**src/rtl/jk_pkg.sv**
```systemverilog
// Shared types and constants for the JK excitation driver.
// Optional build macro used by this slice: JK_TOGGLE_MODE_EN.
package jk_pkg;

    // Controller states.
    typedef enum logic [1:0] {
        IDLE  = 2'd0,
        DRIVE = 2'd1,
        CHECK = 2'd2,
        ERROR = 2'd3
    } jk_state_e;

    // 2-bit excitation codes, packed as {J, K}.
    localparam logic [1:0] JK_HOLD   = 2'b00;
    localparam logic [1:0] JK_RESET  = 2'b01;
    localparam logic [1:0] JK_SET    = 2'b10;
    localparam logic [1:0] JK_TOGGLE = 2'b11;

endpackage

```
**src/rtl/jk_excite_bit.sv**
```systemverilog
// Per-bit JK excitation: maps (current Q, target Q) to (J, K).
// Build macro: JK_TOGGLE_MODE_EN resolves don't-cares so changing bits toggle;
// without it, don't-cares resolve to 0 and J=K=1 is never produced.
module jk_excite_bit
    import jk_pkg::*;
(
    input  logic q_cur,
    input  logic q_tgt,
    output logic j,
    output logic k
);

    logic [1:0] code;

    // Select the excitation code for one bit; unchanged bits always hold.
    always_comb begin
        code = JK_HOLD;
        if (q_cur != q_tgt) begin
`ifdef JK_TOGGLE_MODE_EN
            code = JK_TOGGLE;
`else
            code = q_tgt ? JK_SET : JK_RESET;
`endif
        end
    end

    assign j = code[1];
    assign k = code[0];

endmodule

```
**src/rtl/jk_excitation_driver.sv**
```systemverilog
// Drives a bank of W JK flip-flops toward a requested target word, verifies
// the bank's Q one cycle after each excitation pulse, retries on mismatch and
// raises a sticky error once retries are exhausted.
// Build macro: JK_TOGGLE_MODE_EN (selects toggle excitation in jk_excite_bit).
//
// Handshake: a target word transfers on a rising clk edge where tgt_valid and
// tgt_ready are both 1. tgt_ready is registered and depends only on internal
// state; the producer must hold tgt_data stable while tgt_valid is high and
// tgt_ready is low.
module jk_excitation_driver
    import jk_pkg::*;
#(
    parameter int W         = 8,
    parameter int MAX_RETRY = 2,
    parameter int CNT_W     = 8
) (
    input  logic             clk,
    input  logic             rst_n,
    input  logic             tgt_valid,
    output logic             tgt_ready,
    input  logic [W-1:0]     tgt_data,
    output logic [W-1:0]     j_out,
    output logic [W-1:0]     k_out,
    input  logic [W-1:0]     q_in,
    output logic             done,
    output logic             err,
    input  logic             err_clear,
    output logic [CNT_W-1:0] mismatch_cnt
);

    localparam int RETRY_W = ($clog2(MAX_RETRY + 1) > 0) ? $clog2(MAX_RETRY + 1) : 1;
    localparam logic [RETRY_W-1:0] RETRY_LIMIT = RETRY_W'(MAX_RETRY);

    jk_state_e         state_q, state_d;
    logic [W-1:0]      tgt_q, tgt_d;
    logic [RETRY_W-1:0] retry_q, retry_d;
    logic [W-1:0]      j_d, k_d;
    logic              ready_d, done_d, err_d;
    logic [CNT_W-1:0]  cnt_d, cnt_inc;
    logic [W-1:0]      exc_tgt, exc_j, exc_k;

    // On accept the excitation targets the incoming word; on retry it
    // targets the latched word. Both use q_in sampled at the same edge.
    assign exc_tgt = (state_q == IDLE) ? tgt_data : tgt_q;

    // Saturating increment for the mismatch counter.
    assign cnt_inc = (&mismatch_cnt) ? mismatch_cnt : mismatch_cnt + 1'b1;

    genvar gi;
    generate
        for (gi = 0; gi < W; gi++) begin : g_bit
            jk_excite_bit u_bit (
                .q_cur (q_in[gi]),
                .q_tgt (exc_tgt[gi]),
                .j     (exc_j[gi]),
                .k     (exc_k[gi])
            );
        end
    endgenerate

    // Next-state and next-output logic; every output is registered below.
    always_comb begin
        state_d = state_q;
        tgt_d   = tgt_q;
        retry_d = retry_q;
        j_d     = '0;
        k_d     = '0;
        ready_d = 1'b0;
        done_d  = 1'b0;
        err_d   = err;
        cnt_d   = mismatch_cnt;
        case (state_q)
            IDLE: begin
                ready_d = 1'b1;
                if (tgt_valid && tgt_ready) begin
                    tgt_d   = tgt_data;
                    retry_d = '0;
                    j_d     = exc_j;
                    k_d     = exc_k;
                    ready_d = 1'b0;
                    state_d = DRIVE;
                end
            end
            DRIVE: begin
                // Bank captures the excitation at this edge; pulse ends.
                state_d = CHECK;
            end
            CHECK: begin
                if (q_in == tgt_q) begin
                    done_d  = 1'b1;
                    ready_d = 1'b1;
                    state_d = IDLE;
                end else begin
                    cnt_d = cnt_inc;
                    if (retry_q < RETRY_LIMIT) begin
                        retry_d = retry_q + 1'b1;
                        j_d     = exc_j;
                        k_d     = exc_k;
                        state_d = DRIVE;
                    end else begin
                        err_d   = 1'b1;
                        state_d = ERROR;
                    end
                end
            end
            ERROR: begin
                if (err_clear) begin
                    err_d   = 1'b0;
                    ready_d = 1'b1;
                    state_d = IDLE;
                end
            end
            default: state_d = IDLE;
        endcase
    end

    // State and output registers; reset forces the bank drive low at once.
    always_ff @(posedge clk or negedge rst_n) begin
        if (!rst_n) begin
            state_q      <= IDLE;
            tgt_q        <= '0;
            retry_q      <= '0;
            j_out        <= '0;
            k_out        <= '0;
            tgt_ready    <= 1'b0;
            done         <= 1'b0;
            err          <= 1'b0;
            mismatch_cnt <= '0;
        end else begin
            state_q      <= state_d;
            tgt_q        <= tgt_d;
            retry_q      <= retry_d;
            j_out        <= j_d;
            k_out        <= k_d;
            tgt_ready    <= ready_d;
            done         <= done_d;
            err          <= err_d;
            mismatch_cnt <= cnt_d;
        end
    end

endmodule

```
**config.mk**
```make
export PLATFORM = asap7
export DESIGN_NAME = jk_excitation_driver
export DESIGN_NICKNAME = d
export VERILOG_FILES = /design/src/rtl/jk_pkg.sv /design/src/rtl/jk_excite_bit.sv /design/src/rtl/jk_excitation_driver.sv
export SDC_FILE = /design/constraint.sdc
export NUM_CORES = 1
export LEC_CHECK = 0
export BUFFER_PORTS_ARGS = -buffer_cell BUFx2_ASAP7_75t_R
export CAP_MARGIN = 20
export CORE_ASPECT_RATIO = 0.8
export CORE_MARGIN = 1.5
export CORE_UTILIZATION = 50
export CORNER = BC
export CTS_CLUSTER_SIZE = 30
export DETAILED_ROUTE_END_ITERATION = 8
export GPL_TIMING_DRIVEN = 0
export PLACE_DENSITY = 0.75
export SYNTH_ARGS = -nofsm -noshare
export SYNTH_HDL_FRONTEND = slang
export SYNTH_SLANG_ARGS = --single-unit
```
**constraint.sdc**
```tcl
# times in ps, capacitances in fF
create_clock -name clk -period 230 [get_ports clk]
set_input_delay 11.5 -clock clk [delete_from_list [all_inputs] [get_ports clk]]
set_output_delay 11.5 -clock clk [all_outputs]
set_load 2 [all_outputs]
```
---- Word-level counts from Yosys, hierarchy flattened ----
Cells that the tools add are included.
word-level totals
  output and inout bits ................... 27
  register bits ........................... 39
  input bits .............................. 20
operators by class
  mux-type cells .......................... 43
  add/subtract/negate cells ............... 2
  bitwise logic cells ..................... 2
  equal/unequal tests ..................... 17
  reduce and logical (&&, ||, !) cells .... 10
  magnitude comparators ................... 1
operator list
  kind                 number
  $mux 8               7
  $mux 2               23
  $pmux 8 s2           2
  $add 8x1->8 const B  1
  $eq 8x8->1           1
  $ne 1x1->1           8
  $ne 2x2->1 const B   4
  $pmux 2 s4           1
  $reduce_and 4->1     2
  $reduce_and 8->1     1
  $mux 1               7
  $eq 2x2->1 const B   2
  $pmux 2 s2           1
  $reduce_and 2->1     2
  $reduce_bool 2->1    2
  $pmux 1 s3           1
  $reduce_and 3->1     1
  $add 2x1->2 const B  1
  $eq 2x1->1 const B   1
  $logic_not 2->1      1
  $lt 2x2->1 const B   1
  $ne 2x1->1 const B   1
  $not 1->1            2
  $pmux 1 s2           1
  $logic_and 1x1->1    1

---- Longest topological paths before layout ----
Gate-level depths: netlist (run 1).
  depth after elaboration ................. 7
  mapped depth ............................ 7
  mapped depth without buffers ............ 5

---- Modules after synthesis ----
A second synthesis (run 1) with hierarchy kept.
second synthesis, totals
  cells, all modules ...................... 202
  area total of the unflattened synthesis .. 30.560 um^2
by module, submodules not included
  module                area an instance (um^2)  seq. area each (um^2)  cells an instance  times used
  jk_excitation_driver  28.227                   14.784                 178                1
  jk_excite_bit         0.292                    0.000                  3                  8

---- Least setup slack after synthesis (run 1) ----
OpenSTA, ideal clock, no wires.
  path kind ............................... reg2reg
  start point ............................. register mismatch_cnt[0]
  end point ............................... register mismatch_cnt[2]
  arrival ................................. 166.2 ps
  buffers on the path ..................... 0
  setup slack ............................. 48.5 ps
  cell stages (with the launch flop) ...... 6
  period minus slack after synthesis ...... 181.5 ps
  cell sequence ........................... DFFASRHQNx1 > OR4x1 > OR3x2 > NOR3x2 > OR4x1 > XNOR2x1
between the ends
  cells in the longest elaborated chain, start to end .. 3
  elaborated cells between the ends (all ways) .. 4
  those cells by class .................... 1 x add/sub; 1 x bitwise; 2 x reduce/logical
ends and longest elaborated chain
  element                                                              RTL line                     text
  start, declared                                                      jk_excitation_driver.sv:28   output logic [CNT_W-1:0] mismatch_cnt
  start signal, assigned                                               jk_excitation_driver.sv:138  mismatch_cnt <= cnt_d;
  parallel branches: the longest is 3 deep, another holds $add 8x1->8  n/a
Several ways; the timed one is not identified.
A chain may end at the register's enable or synchronous reset.

---- Worst setup path in the final report (run 1) ----
  start point ............................. register tgt_q[6]
  end point ............................... register k_out[0]
between the ends
  cells in the longest elaborated chain, start to end .. 3
ends and longest elaborated chain
  element                 RTL line                     text
  start, declared         jk_excitation_driver.sv:35   logic [W-1:0] tgt_q, tgt_d;
  start signal, assigned  jk_excitation_driver.sv:131  tgt_q <= tgt_d;
  $eq 8x8->1              jk_excitation_driver.sv:89   if (q_in == tgt_q) begin
  $mux 8                  jk_excitation_driver.sv:89
  $pmux 8 s2              jk_excitation_driver.sv:72   case (state_q)
  via k_d[0]              jk_excitation_driver.sv:37   logic [W-1:0] j_d, k_d;
  end signal, assigned    jk_excitation_driver.sv:134  k_out <= k_d;
  end, declared           jk_excitation_driver.sv:23   output logic [W-1:0] k_out,
The timed path passes the listed nets, and every way through them passes these cells.

==> results of run 1 <==
==> state kept, by name (all words and copies together) (netlist names), 2 cells and up <==
| signal | flops |
|---|---|
| j_out | 8 |
| k_out | 8 |
| mismatch_cnt | 8 |
| tgt_q | 8 |
| retry_q | 2 |
| state_q | 2 |
==> worst min path at each step <==
stage,endpoint,cells after the start
floorplan,done,0
global placement,k_out[1],2
detailed placement,k_out[4],2
CTS,state_q[1],4
global route,state_q[1],4
finish,state_q[1],4
==> logic make-up after synthesis <==
| logic type | after synthesis |
|---|---|
| DFF | 39 |
| and+or+nand+nor | 58 |
| buffers and inverters | 48 |
| xor gates and xnor gates | 13 |
| other | 1 |
| AOI/OAI and AO/OA | 36 |
==> layout by cell type, fill, tap and decap left out, types with 2 or more instances in the layout <==
master	Yosys	layout
BUFx8	0	2
XOR2x1	8	8
NAND2x1	9	9
AND4x1	2	2
OR3x1	8	8
NOR2x1	9	9
AOI21x1	2	2
AO21x1	11	11
BUFx2	3	98
OR4x1	4	4
AND3x1	19	19
OAI21x1	13	13
BUFx6f	4	4
DFFASRHQNx1	39	39
TIEHIx1	1	39
AND2x2	2	2
INVx1	39	39
OA21x2	9	9
XNOR2x1	5	5
OR3x2	2	2
==> worst reg2reg max path, stage by stage (launching register included) <==
cell and delay (ps):
DFFASRHQNx1 56, XOR2x1 23, AND4x1 17, AND2x2 18, OAI21x1 28, BUFx6f 24
AND3x1 20, BUFx2 13
==> through the flow <==
step	util (%)	hold slack, ps	worst slack (ps)	area (µm²)	std cells
floorplan	-	-5.40	48.5	30.6	233
global placement	64.4	26.9	39.6	35.4	327
detailed placement	64.4	26.9	38.1	35.4	327
CTS	71.5	0.980	20.5	39.3	378
global route	71.5	0.00671	11.8	39.3	378
finish	71.5	1.66	17.9	39.3	378
==> report_power, final <==
group	internal, mW	total (mW)	switching, mW
Combinational	0.349	0.705	0.355
Sequential	0.357	0.451	0.0932
Clock	0.0738	0.154	0.0801
Total	0.780	1.31	0.529
==> per-layer routing <==
| metal | part of all wire [%] | track usage [%] |
|---|---|---|
| M2 | 37 | 13.5 |
| M3 | 48 | 11.7 |
| M4 | 10 | 2.31 |
| M5 | 4.8 | 2.18 |
| M6 | 0 | 0 |
| M7 | 0 | 0 |
==> layout make-up <==
class | instances | area share (%)
clock buffer | 8 | 2.00
inverter | 41 | 4.68
tap | 48 | 3.56
buffer | 7 | 2.04
sequential | 39 | 37.6
timing repair buffer | 89 | 16.5
multi-input combinational | 107 | 29.2
tie | 39 | 4.34
==> timing repair <==
| action | in CTS | in global routing |
|---|---|---|
| hold buffers | 43 | 0 |
| hold endpoints to repair | 65 | 0 |
| endpoints found under the setup margin | 0 | 0 |
| resized for setup | 0 | 0 |
==> qor.csv, run 1 <==
stage;metric;value;unit
clock_tree;clock_sinks;39;
logic_synthesis;ys_top_cells_by_count;DFFASRHQNx1, INVx1, AND3x1, OAI21x1, AO21x1;
global_route;overflow;0;
logic_synthesis;synth_seq_cells;39;
critical_path;ff2ff_setup_slack;18;ps
logic_synthesis;synthCells;195;
die;io_pins;47;
clock_tree;htreeDepth;2;
clock_tree;clock_path_buffers;2;
clock_tree;clock_latency;38;ps
detailed_routing;wl_m2;197;µm
finish;multi_input_area;11.5;µm²
detailed_routing;wl;539;µm
finish;fin_nets;349;
logic_synthesis;yosysTopAreaCell;DFFASRHQNx1;
global_route;grt_pass1_vias;1936;
critical_path;cp.required;255;ps
critical_path;slowest_delay;56;ps
power;power;1.31;mW
detailed_routing;first_iter_violations;27;
critical_path;cp-startpoint;tgt_q[6];
die;initial_core_util;52.7;%
logic_synthesis;async_reset_ff_share;100;%
clock_tree;cts_buffers;5;
logic_synthesis;avgSynthCellArea;0.148;µm²
finish;n_antenna_cell;0;
timing;setup_viol;0;
logic_synthesis;synth.distinct_cells;25;
logic_synthesis;synth.top_cells.by_area;DFFASRHQNx1, INVx1, AND3x1;
timing;clock_skew;3.43;ps
outcome;status;completed;
detailed_routing;drt-pass1-iter-count;3;
finish;seq_area;14.8;µm²
critical_path;cpLargestDelayFamily;flip-flops;
clock_tree;cts_tree;built;
timing;slew_violations;0;
critical_path;worst-r2r-cell-count;7;
clock_tree;clk_pin_slew;25;ps
logic_synthesis;synth_compound_area_share;12.9;%
detailed_routing;vias;2122;
clock_tree;cts_setup_buffers;0;
critical_path;setup.worst_path.class;reg -> reg;
timing;period_share;92.2;%
die;core-area;54.9;µm²
finish;drive_above_1_share;37.3;%
critical_path;crit_cells;7;
critical_path;r2r-end;k_out[0];
critical_path;cp_cell_sequence;XOR2x1 -> AND4x1 -> AND2x2 -> OAI21x1 -> BUFx6f -> AND3x1 -> BUFx2;
logic_synthesis;syn_area;29.0;µm²
critical_path;cp.arrival;238;ps
critical_path;crit_fanout;10;
place;gp_congestion;0.505;
detailed_routing;routedWlPerCell;1.43;µm
place;dp_hpwl;391;µm
critical_path;crit_slowest_cell;DFFASRHQNx1;
timing;tightest_slew;131;ps
clock_tree;root_buffer;BUFx2;
timing;rsz0062_at_grt;no;
logic_synthesis;ys_warn_count;1;
logic_synthesis;yosys.area_share.adder;0;%
global_route;grt.total_usage;6.08;%
power;power_density;33300;mW/mm²
worst_hold_path;hp-start;err_clear;
global_route;grt_start_max_net_pins;40;
die;die_w;11.5;µm
critical_path;cp-start-kind;flop;
detailed_routing;route.m3.wl;260;µm
die;num_rows;24;
logic_synthesis;synth_comb_area_leader;simple AND/OR/NAND/NOR gates;
critical_path;worstSetupEndpoint;k_out[0];
power;ir_drop;7.82;mV
timing;fmax;4720;MHz
die;die_h;9.81;µm
finish;fillers;310;
logic_synthesis;synth-xor-area-share;7.85;%
logic_synthesis;yosys.area_share.simple;18.9;%
detailed_routing;antenna_left;0;
detailed_routing;via_per_inst;5.61;
detailed_routing;drc;0;
die;dieArea;113;µm²
critical_path;critPathCaptureType;flop;
logic_synthesis;ys_seq_area_share;51.1;%
place;io_buffer_count;46;
timing;setup-tns-final;0;ps
logic_synthesis;synth_top_area_share;51.1;%
run;drv_cap;0;
global_route;grt_pass1_wl;901;µm
detailed_routing;m4_length;54;µm
timing;min_period;212;ps
power;leakagePower;18.6;nW
finish;area_growth;35.7;%
critical_path;r2r_start;tgt_q[6];
logic_synthesis;ys.flop_type;DFFASRHQNx1;
critical_path;crit_buf_inv;2;
worst_hold_path;hp-class;in -> reg;
timing;max-slew-margin-rel;59.1;%
timing;final_hold_viol_count;0;
Power figures use the tool's default switching activity.
==> run 2, diff against run 1 <==
--- a/config.mk
+++ b/config.mk
@@ -5,6 +5,7 @@
 export SDC_FILE = /design/constraint.sdc
 export NUM_CORES = 1
 export LEC_CHECK = 0
+export ABC_AREA = 1
 export BUFFER_PORTS_ARGS = -buffer_cell BUFx2_ASAP7_75t_R
 export CAP_MARGIN = 20
 export CORE_ASPECT_RATIO = 0.8
@@ -14,7 +15,7 @@
 export CTS_CLUSTER_SIZE = 30
 export DETAILED_ROUTE_END_ITERATION = 8
 export GPL_TIMING_DRIVEN = 0
-export PLACE_DENSITY = 0.75
+export PLACE_DENSITY = 0.74
 export SYNTH_ARGS = -nofsm -noshare
 export SYNTH_HDL_FRONTEND = slang
 export SYNTH_SLANG_ARGS = --single-unit
==> run 2 against run 1 <==
Effect of this change:
- sequential power down 11%
- clock skew is 0.24 ps higher
- utilization fell by 6.3 points
- power rose by 1.3%
- maximum frequency fell by 2.2%
- routed wire length is 20% higher
- combinational power increased by 8.8%
- final area up 12%
- count of clock-buffer cells in the layout is 1 lower
- first-iteration DRC count rose by 33%
- via count grew 15%
- clock power rose by 4%
- largest cell class is now multi-input combinational cells
==> qor.csv, run 2 <==
stage;metric;value;unit;change
detailed_routing;first_iter_violations;36;;+33%
critical_path;worst-r2r-cell-count;7;;unchanged
finish;layout_commonest_cell;BUFx2;;
logic_synthesis;synth_seq_cells;39;;unchanged
run;drv_cap;0;;unchanged
critical_path;setup.worst_path.class;reg -> reg;;
global_route;grt_pass1_vias;2347;;+21%
die;io_pins;47;;unchanged
power;ir_drop;6.57;mV;-16%
place;place_inst;389;;+19%
logic_synthesis;synthCells;251;;+29%
finish;final_cell_mix;BUFx2, INVx1, DFFASRHQNx1, TIEHIx1, NAND2x1;;
detailed_routing;vias;2438;;+15%
timing;rsz0062_at_grt;no;;
logic_synthesis;ys_seq_area_share;42.9;%;-8.2 points
logic_synthesis;async_reset_ff_share;100;%;unchanged
finish;fin_cells;425;;+12%
logic_synthesis;synth_top_area_share;42.9;%;-8.2 points
global_route;overflow;0;;unchanged
clock_tree;htreeDepth;2;;unchanged
logic_synthesis;yosysTopAreaCell;DFFASRHQNx1;;
place;io_buffer_count;46;;unchanged
detailed_routing;antenna_left;0;;unchanged
finish;area_growth;27.3;%;
detailed_routing;wl;647;µm;+20%
timing;hold_ws;4.59;ps;+2.93 ps
global_route;grt_start_max_net_pins;40;;unchanged
critical_path;cpLargestDelayFamily;simple AND/OR/NAND/NOR gates;;
die;initial_core_util;51.2;%;-1.5 points
die;dieArea;128;µm²;+14%
critical_path;cp_cell_sequence;INVx1 -> NAND2x2 -> NOR2x1 -> INVx1 -> AOI21x1 -> NOR2x2 -> OAI21x1;;
clock_tree;cts_tree;built;;
detailed_routing;drc;0;;unchanged
clock_tree;clock_latency;40;ps;+2 ps
finish;fillers;393;;+27%
clock_tree;clock_sinks;39;;unchanged
finish;stdcell_area;43.9;µm²;+12%
power;power_density;30200;mW/mm²;-9.4%
timing;slew_violations;0;;unchanged
finish;fin_nets;390;;+12%
critical_path;crit_buf_inv;2;;unchanged
critical_path;cp-start-kind;flop;;
detailed_routing;drt-pass1-iter-count;2;;-1
critical_path;worst_path_most_repeated_cell;INVx1;;
timing;setup-tns-final;0;ps;unchanged
timing;fmax;4610;MHz;-2.2%
critical_path;crit_slowest_cell;DFFASRHQNx1;;
place;gp_congestion;0.525;;+4.0%
timing;setup_viol;0;;unchanged
logic_synthesis;avgSynthCellArea;0.137;µm²;-7.4%
critical_path;slowest_delay;60;ps;+4 ps
clock_tree;cts_buffers;5;;unchanged
clock_tree;root_buffer;BUFx2;;
place;placed_cell_area;41.1;µm²;+16%
timing;max-slew-margin-rel;60.0;%;+0.90 points
logic_synthesis;ys.flop_type;DFFASRHQNx1;;
worst_hold_path;hp-class;in -> async;;
die;die_h;10.4;µm;+6.4%
critical_path;crit_fanout;10;;unchanged
clock_tree;clk_pin_slew;27;ps;+2 ps
outcome;status;completed;;
place;dp_hpwl;484;µm;+24%
die;core-area;67.3;µm²;+23%
global_route;grt.total_usage;6.41;%;+0.33 points
logic_synthesis;ys_top_cells_by_count;INVx1, DFFASRHQNx1, NAND2x1, NOR2x1, OA21x2;;
logic_synthesis;synth.distinct_cells;21;;-16%
critical_path;crit_cells;7;;unchanged
detailed_routing;routedWlPerCell;1.52;µm;+6.8%
logic_synthesis;ys_warn_count;1;;unchanged
logic_synthesis;syn_area;34.5;µm²;+19%
timing;final_hold_viol_count;0;;unchanged
timing;clock_skew;3.67;ps;+0.239 ps
finish;n_antenna_cell;0;;unchanged
die;num_rows;27;;+13%
power;power;1.33;mW;+1.3%
critical_path;cp.required;256;ps;about the same
place;dp_slack;20.6;ps;-17.5 ps
die;die_w;12.3;µm;+6.8%
logic_synthesis;synth.top_cells.by_area;DFFASRHQNx1, NAND2x1, NOR2x1;;
timing;period_share;94.2;%;+2.0 points
timing;min_period;217;ps;+4.68 ps
logic_synthesis;yosysMostFrequentCell;INVx1;;
timing;worst_slack;13.2;ps;-4.68 ps
finish;drive_above_1_share;35.6;%;-1.7 points
critical_path;cp.arrival;243;ps;+5 ps
global_route;grt_pass1_wl;1.07;mm;+19%
timing;tightest_slew;128;ps;-2.89 ps
critical_path;critPathCaptureType;flop;;
detailed_routing;via_per_inst;5.74;;+2.2%
clock_tree;clock_path_buffers;2;;unchanged
finish;final_core_util;65.3;%;-6.3 points
power;leakagePower;22.1;nW;+19%
run 2: kinds of logic after synthesis:
family / after synthesis / share of synthesized area, %
simple gates: 96 / 27.8
buf+inv: 52 / 7.27
compound gates: 44 / 13.1
flops: 39 / 42.9
xor+xnor: 19 / 8.83
other cells: 1 / 0.127
run 2: cell type report:
| cell class | count | area, µm² | share of cell area (%) |
|---|---|---|---|
| Buffer | 7 | 0.539 | 1.23 |
| Clock buffer | 7 | 0.714 | 1.63 |
| Multi-Input combinational cell | 159 | 17.2 | 39.1 |
| Inverter | 45 | 1.97 | 4.48 |
| Clock inverter | 1 | 0.0875 | 0.199 |
| Tie cell | 39 | 1.71 | 3.88 |
| Sequential cell | 39 | 14.8 | 33.7 |
| Timing Repair Buffer | 74 | 5.39 | 12.3 |
| Tap cell | 54 | 1.57 | 3.58 |
run 2: layer usage:
metal | vias to the layer above | share of wire [%] | wire length [µm] | GRT usage, %
M1 | 975 | - | - | -
M4 | 32 | 9.0 | 58 | 2.24
M7 | - | 0 | 0 | 0
M2 | 1293 | 40 | 259 | 14.5
M3 | 138 | 47 | 301 | 12.3
M5 | 0 | 4.2 | 27 | 2.27
M6 | 0 | 0 | 0 | 0
run 2: path summary, 6_finish.rpt:
path	start	end	slack, ps
worst max-delay path	state_q[1]	retry_q[1]	13
worst min-delay path	rst_n	k_out[7]	5
max in group asynchronous	rst_n	mismatch_cnt[1]	201
worst max register to register	state_q[1]	retry_q[1]	13
min in group clk	err_clear	state_q[1]	5
worst min register to register	err	err	40
run 2: report_power, final:
group	switching (mW)	internal (mW)
logic	0.409	0.358
clock network	0.0883	0.0714
registers	0.0836	0.316
total	0.581	0.746
run 2: repair_timing:
item | 4_1_cts | 5_1_grt
hold buffers | 27 | 1
setup buffers | 0 | 0
endpoints found under the hold margin | 61 | 1
setup endpoints to repair | 0 | 0
gates resized for setup | 0 | 0
==> run 3, diff against run 2 <==
--- a/config.mk
+++ b/config.mk
@@ -5,7 +5,6 @@
 export SDC_FILE = /design/constraint.sdc
 export NUM_CORES = 1
 export LEC_CHECK = 0
-export ABC_AREA = 1
 export BUFFER_PORTS_ARGS = -buffer_cell BUFx2_ASAP7_75t_R
 export CAP_MARGIN = 20
 export CORE_ASPECT_RATIO = 0.8
@@ -15,7 +14,8 @@
 export CTS_CLUSTER_SIZE = 30
 export DETAILED_ROUTE_END_ITERATION = 8
 export GPL_TIMING_DRIVEN = 0
-export PLACE_DENSITY = 0.74
+export PLACE_DENSITY = 0.75
+export SKIP_LAST_GASP = 1
 export SYNTH_ARGS = -nofsm -noshare
 export SYNTH_HDL_FRONTEND = slang
 export SYNTH_SLANG_ARGS = --single-unit
==> constraint.sdc (replaced) <==
# times in ps, capacitances in fF
create_clock -name clk -period 280 [get_ports clk]
set_input_delay 14 -clock clk [delete_from_list [all_inputs] [get_ports clk]]
set_output_delay 14 -clock clk [all_outputs]
set_load 2 [all_outputs]
==> run 3 against run 2 <==
Effect of this change:
- final cell count shrank 12%
- worst setup slack gained 55 ps
- sequential power shrank 7.5%
- worst hold slack lost 3.2 ps
- routed wire length shrank 17%
- power shrank 19%
- clock power shrank 21%
- global-route usage shrank 0.42 points
- non-clock buffer count grew 11
- clock skew shrank 0.24 ps
- maximum frequency grew 2.1%
- highest routed layer unchanged
==> qor.csv, run 3 (same netlist as run 1, synthesis figures left out) <==
stage;metric;value;unit;change
timing;clock_skew;3.43;ps;-0.241 ps
detailed_routing;first_iter_violations;27;;-25%
detailed_routing;via_per_inst;5.57;;-2.9%
detailed_routing;antenna_left;0;;unchanged
clock_tree;htreeDepth;2;;unchanged
critical_path;slowest_delay;56;ps;-4 ps
finish;layout_commonest_cell;BUFx2;;
finish;final_cell_mix;BUFx2, INVx1, DFFASRHQNx1, TIEHIx1, AND3x1;;
place;io_buffer_count;46;;unchanged
timing;max-slew-margin-rel;57.6;%;-2.4 points
run;drv_cap;0;;unchanged
die;dieArea;113;µm²;-12%
finish;fin_nets;345;;-12%
die;num_rows;24;;-11%
finish;fillers;317;;-19%
critical_path;cp_cell_sequence;XOR2x1 -> AND4x1 -> AND2x2 -> OAI21x1 -> BUFx6f -> AND3x1 -> BUFx2;;
detailed_routing;drc;0;;unchanged
global_route;grt_start_max_net_pins;40;;unchanged
die;core-area;54.9;µm²;-18%
timing;rsz0062_at_grt;no;;
critical_path;cp-start-kind;flop;;
die;die_h;9.81;µm;-6.0%
power;switchingPower;0.433;mW;-25%
timing;fmax;4710;MHz;+2.1%
timing;tightest_slew;136;ps;+7.76 ps
detailed_routing;wl_m2;200;µm;-23%
critical_path;crit_buf_inv;2;;unchanged
clock_tree;clock_latency;38;ps;-2 ps
clock_tree;clock_sinks;39;;unchanged
clock_tree;cts_tree;built;;
critical_path;r2r_start;tgt_q[6];;
finish;n_antenna_cell;0;;unchanged
place;gp_congestion;0.505;;-3.8%
power;clock_power_share;11.7;%;-0.3 points
detailed_routing;wl;536;µm;-17%
critical_path;crit_slowest_cell;DFFASRHQNx1;;
timing;min_period;212;ps;-4.50 ps
detailed_routing;routedWlPerCell;1.43;µm;-5.9%
power;power_density;27500;mW/mm²;-8.9%
detailed_routing;route.m3.wl;255;µm;-15%
critical_path;worst-r2r-cell-count;7;;unchanged
clock_tree;clock_path_buffers;2;;unchanged
global_route;grt.total_usage;5.99;%;-0.42 points
power;power;1.07;mW;-19%
outcome;status;completed;;
detailed_routing;m4_length;50;µm;-14%
timing;setup_viol;0;;unchanged
die;io_pins;47;;unchanged
place;dp_hpwl;391;µm;-19%
critical_path;ff2ff_setup_slack;68;ps;+55 ps
power;leakagePower;18.5;nW;-17%
worst_hold_path;holdPathEnd;tgt_q[1];;
critical_path;cp.required;305;ps;+49 ps
timing;slew_violations;0;;unchanged
worst_hold_path;hp-class;in -> reg;;
critical_path;crit_fanout;10;;unchanged
timing;period_share;75.8;%;-18 points
global_route;overflow;0;;unchanged
global_route;grt_pass1_vias;1891;;-19%
clock_tree;clk_pin_slew;25;ps;-2 ps
power;switching_share;40.3;%;-3.4 points
clock_tree;root_buffer;BUFx2;;
power;combPwrFrac;53.8;%;-4.0 points
finish;drive_above_1_share;36.5;%;+0.92 points
worst_hold_path;hp-start;tgt_data[1];;
timing;final_hold_viol_count;0;;unchanged
die;die_w;11.5;µm;-6.3%
critical_path;r2r-end;k_out[0];;
critical_path;cpLargestDelayFamily;flip-flops;;
power;seqPwrFrac;34.5;%;+4.3 points
detailed_routing;vias;2083;;-15%
global_route;grt_pass1_wl;886;µm;-17%
power;internal-power;0.640;mW;-14%
timing;setup-tns-final;0;ps;unchanged
finish;area_growth;34.7;%;
critical_path;setup.worst_path.class;reg -> reg;;
worst_hold_path;worstHoldPathCells;3;;
power;ir_drop;6.42;mV;-2.3%
die;initial_core_util;52.7;%;+1.5 points
detailed_routing;drt-pass1-iter-count;2;;unchanged
critical_path;cp.arrival;238;ps;-5 ps
clock_tree;cts_buffers;5;;unchanged
critical_path;critPathCaptureType;flop;;
-- run 3: cell count changes in the layout (fill, tap and decap cells not counted), moves of 3 or more --
cell | previous run | this run
NAND2x1 | 31 | 9
NOR2x1 | 26 | 9
XOR2x2 | 13 | 0
NAND3x1 | 11 | 0
BUFx2 | 84 | 94
AND3x1 | 11 | 19
OA21x2 | 17 | 9
XOR2x1 | 0 | 8
INVx1 | 45 | 39
XNOR2x2 | 6 | 0
XNOR2x1 | 0 | 5
BUFx6f | 0 | 4
OR4x1 | 0 | 4
NOR2x2 | 3 | 0
-- run 3: stage by stage --
stage               hold slack, ps  utilization, %  cell area [µm²]  setup WS, ps  std cells
floorplan                    -2.90               -             30.6          98.5        233
global placement              29.4            64.4             35.4          89.6        327
detailed placement            29.4            64.4             35.4          88.1        327
CTS                          0.152            70.5             38.7          70.5        370
global route               0.00346            71.0             39.0          61.8        374
finish                        1.35            71.0             39.0          67.8        374
-- run 3: what timing repair did --
action	CTS	global route
resized for setup	0	0
endpoints found under the hold margin	50	4
setup buffers	0	0
hold buffers	35	4
-- run 3: area by class of cell --
class                      count  area, µm²  area share [%]
multi-input combinational    107       11.5            29.5
sequential                    39       14.8            37.9
tie                           39       1.71            4.37
buffer                         7      0.802            2.06
clock buffer                   8      0.787            2.02
tap                           48       1.40            3.59
timing repair buffer          85       6.20            15.9
inverter                      41       1.84            4.71
-- run 3: routing by layer --
metal	up-vias	global-route usage [%]	part of all wire, %
M4	31	2.31	9.3
M7	-	0	0
M2	1132	13.5	37
M5	0	2.18	5.6
M6	0	0	0
M1	815	-	-
M3	105	11.4	48
-- run 3: worst max path at each step --
stage	from	to	slack, ps	depth (start not counted)
after floorplan	mismatch_cnt[0]	mismatch_cnt[2]	98	5
after global placement	tgt_q[6]	k_out[0]	90	6
after detailed placement	mismatch_cnt[0]	mismatch_cnt[5]	88	5
after CTS	tgt_q[6]	k_out[0]	71	7
after global routing	tgt_q[6]	k_out[0]	62	7
final	tgt_q[6]	k_out[0]	68	7
-- run 3: power groups by stage --
stage / logic, mW / clock network [mW] / registers, mW
2_1_floorplan: 0.454 / 0 / 0.371
3_3_place_gp: 0.553 / 0 / 0.376
3_5_place_dp: 0.557 / 0 / 0.377
4_1_cts: 0.579 / 0.128 / 0.370
5_1_grt: 0.604 / 0.134 / 0.376
6_report: 0.577 / 0.126 / 0.370
-- run 3: worst min-delay path, stage by stage --
cell	delay, ps
BUFx2	10
BUFx2	14
AO21x1	15
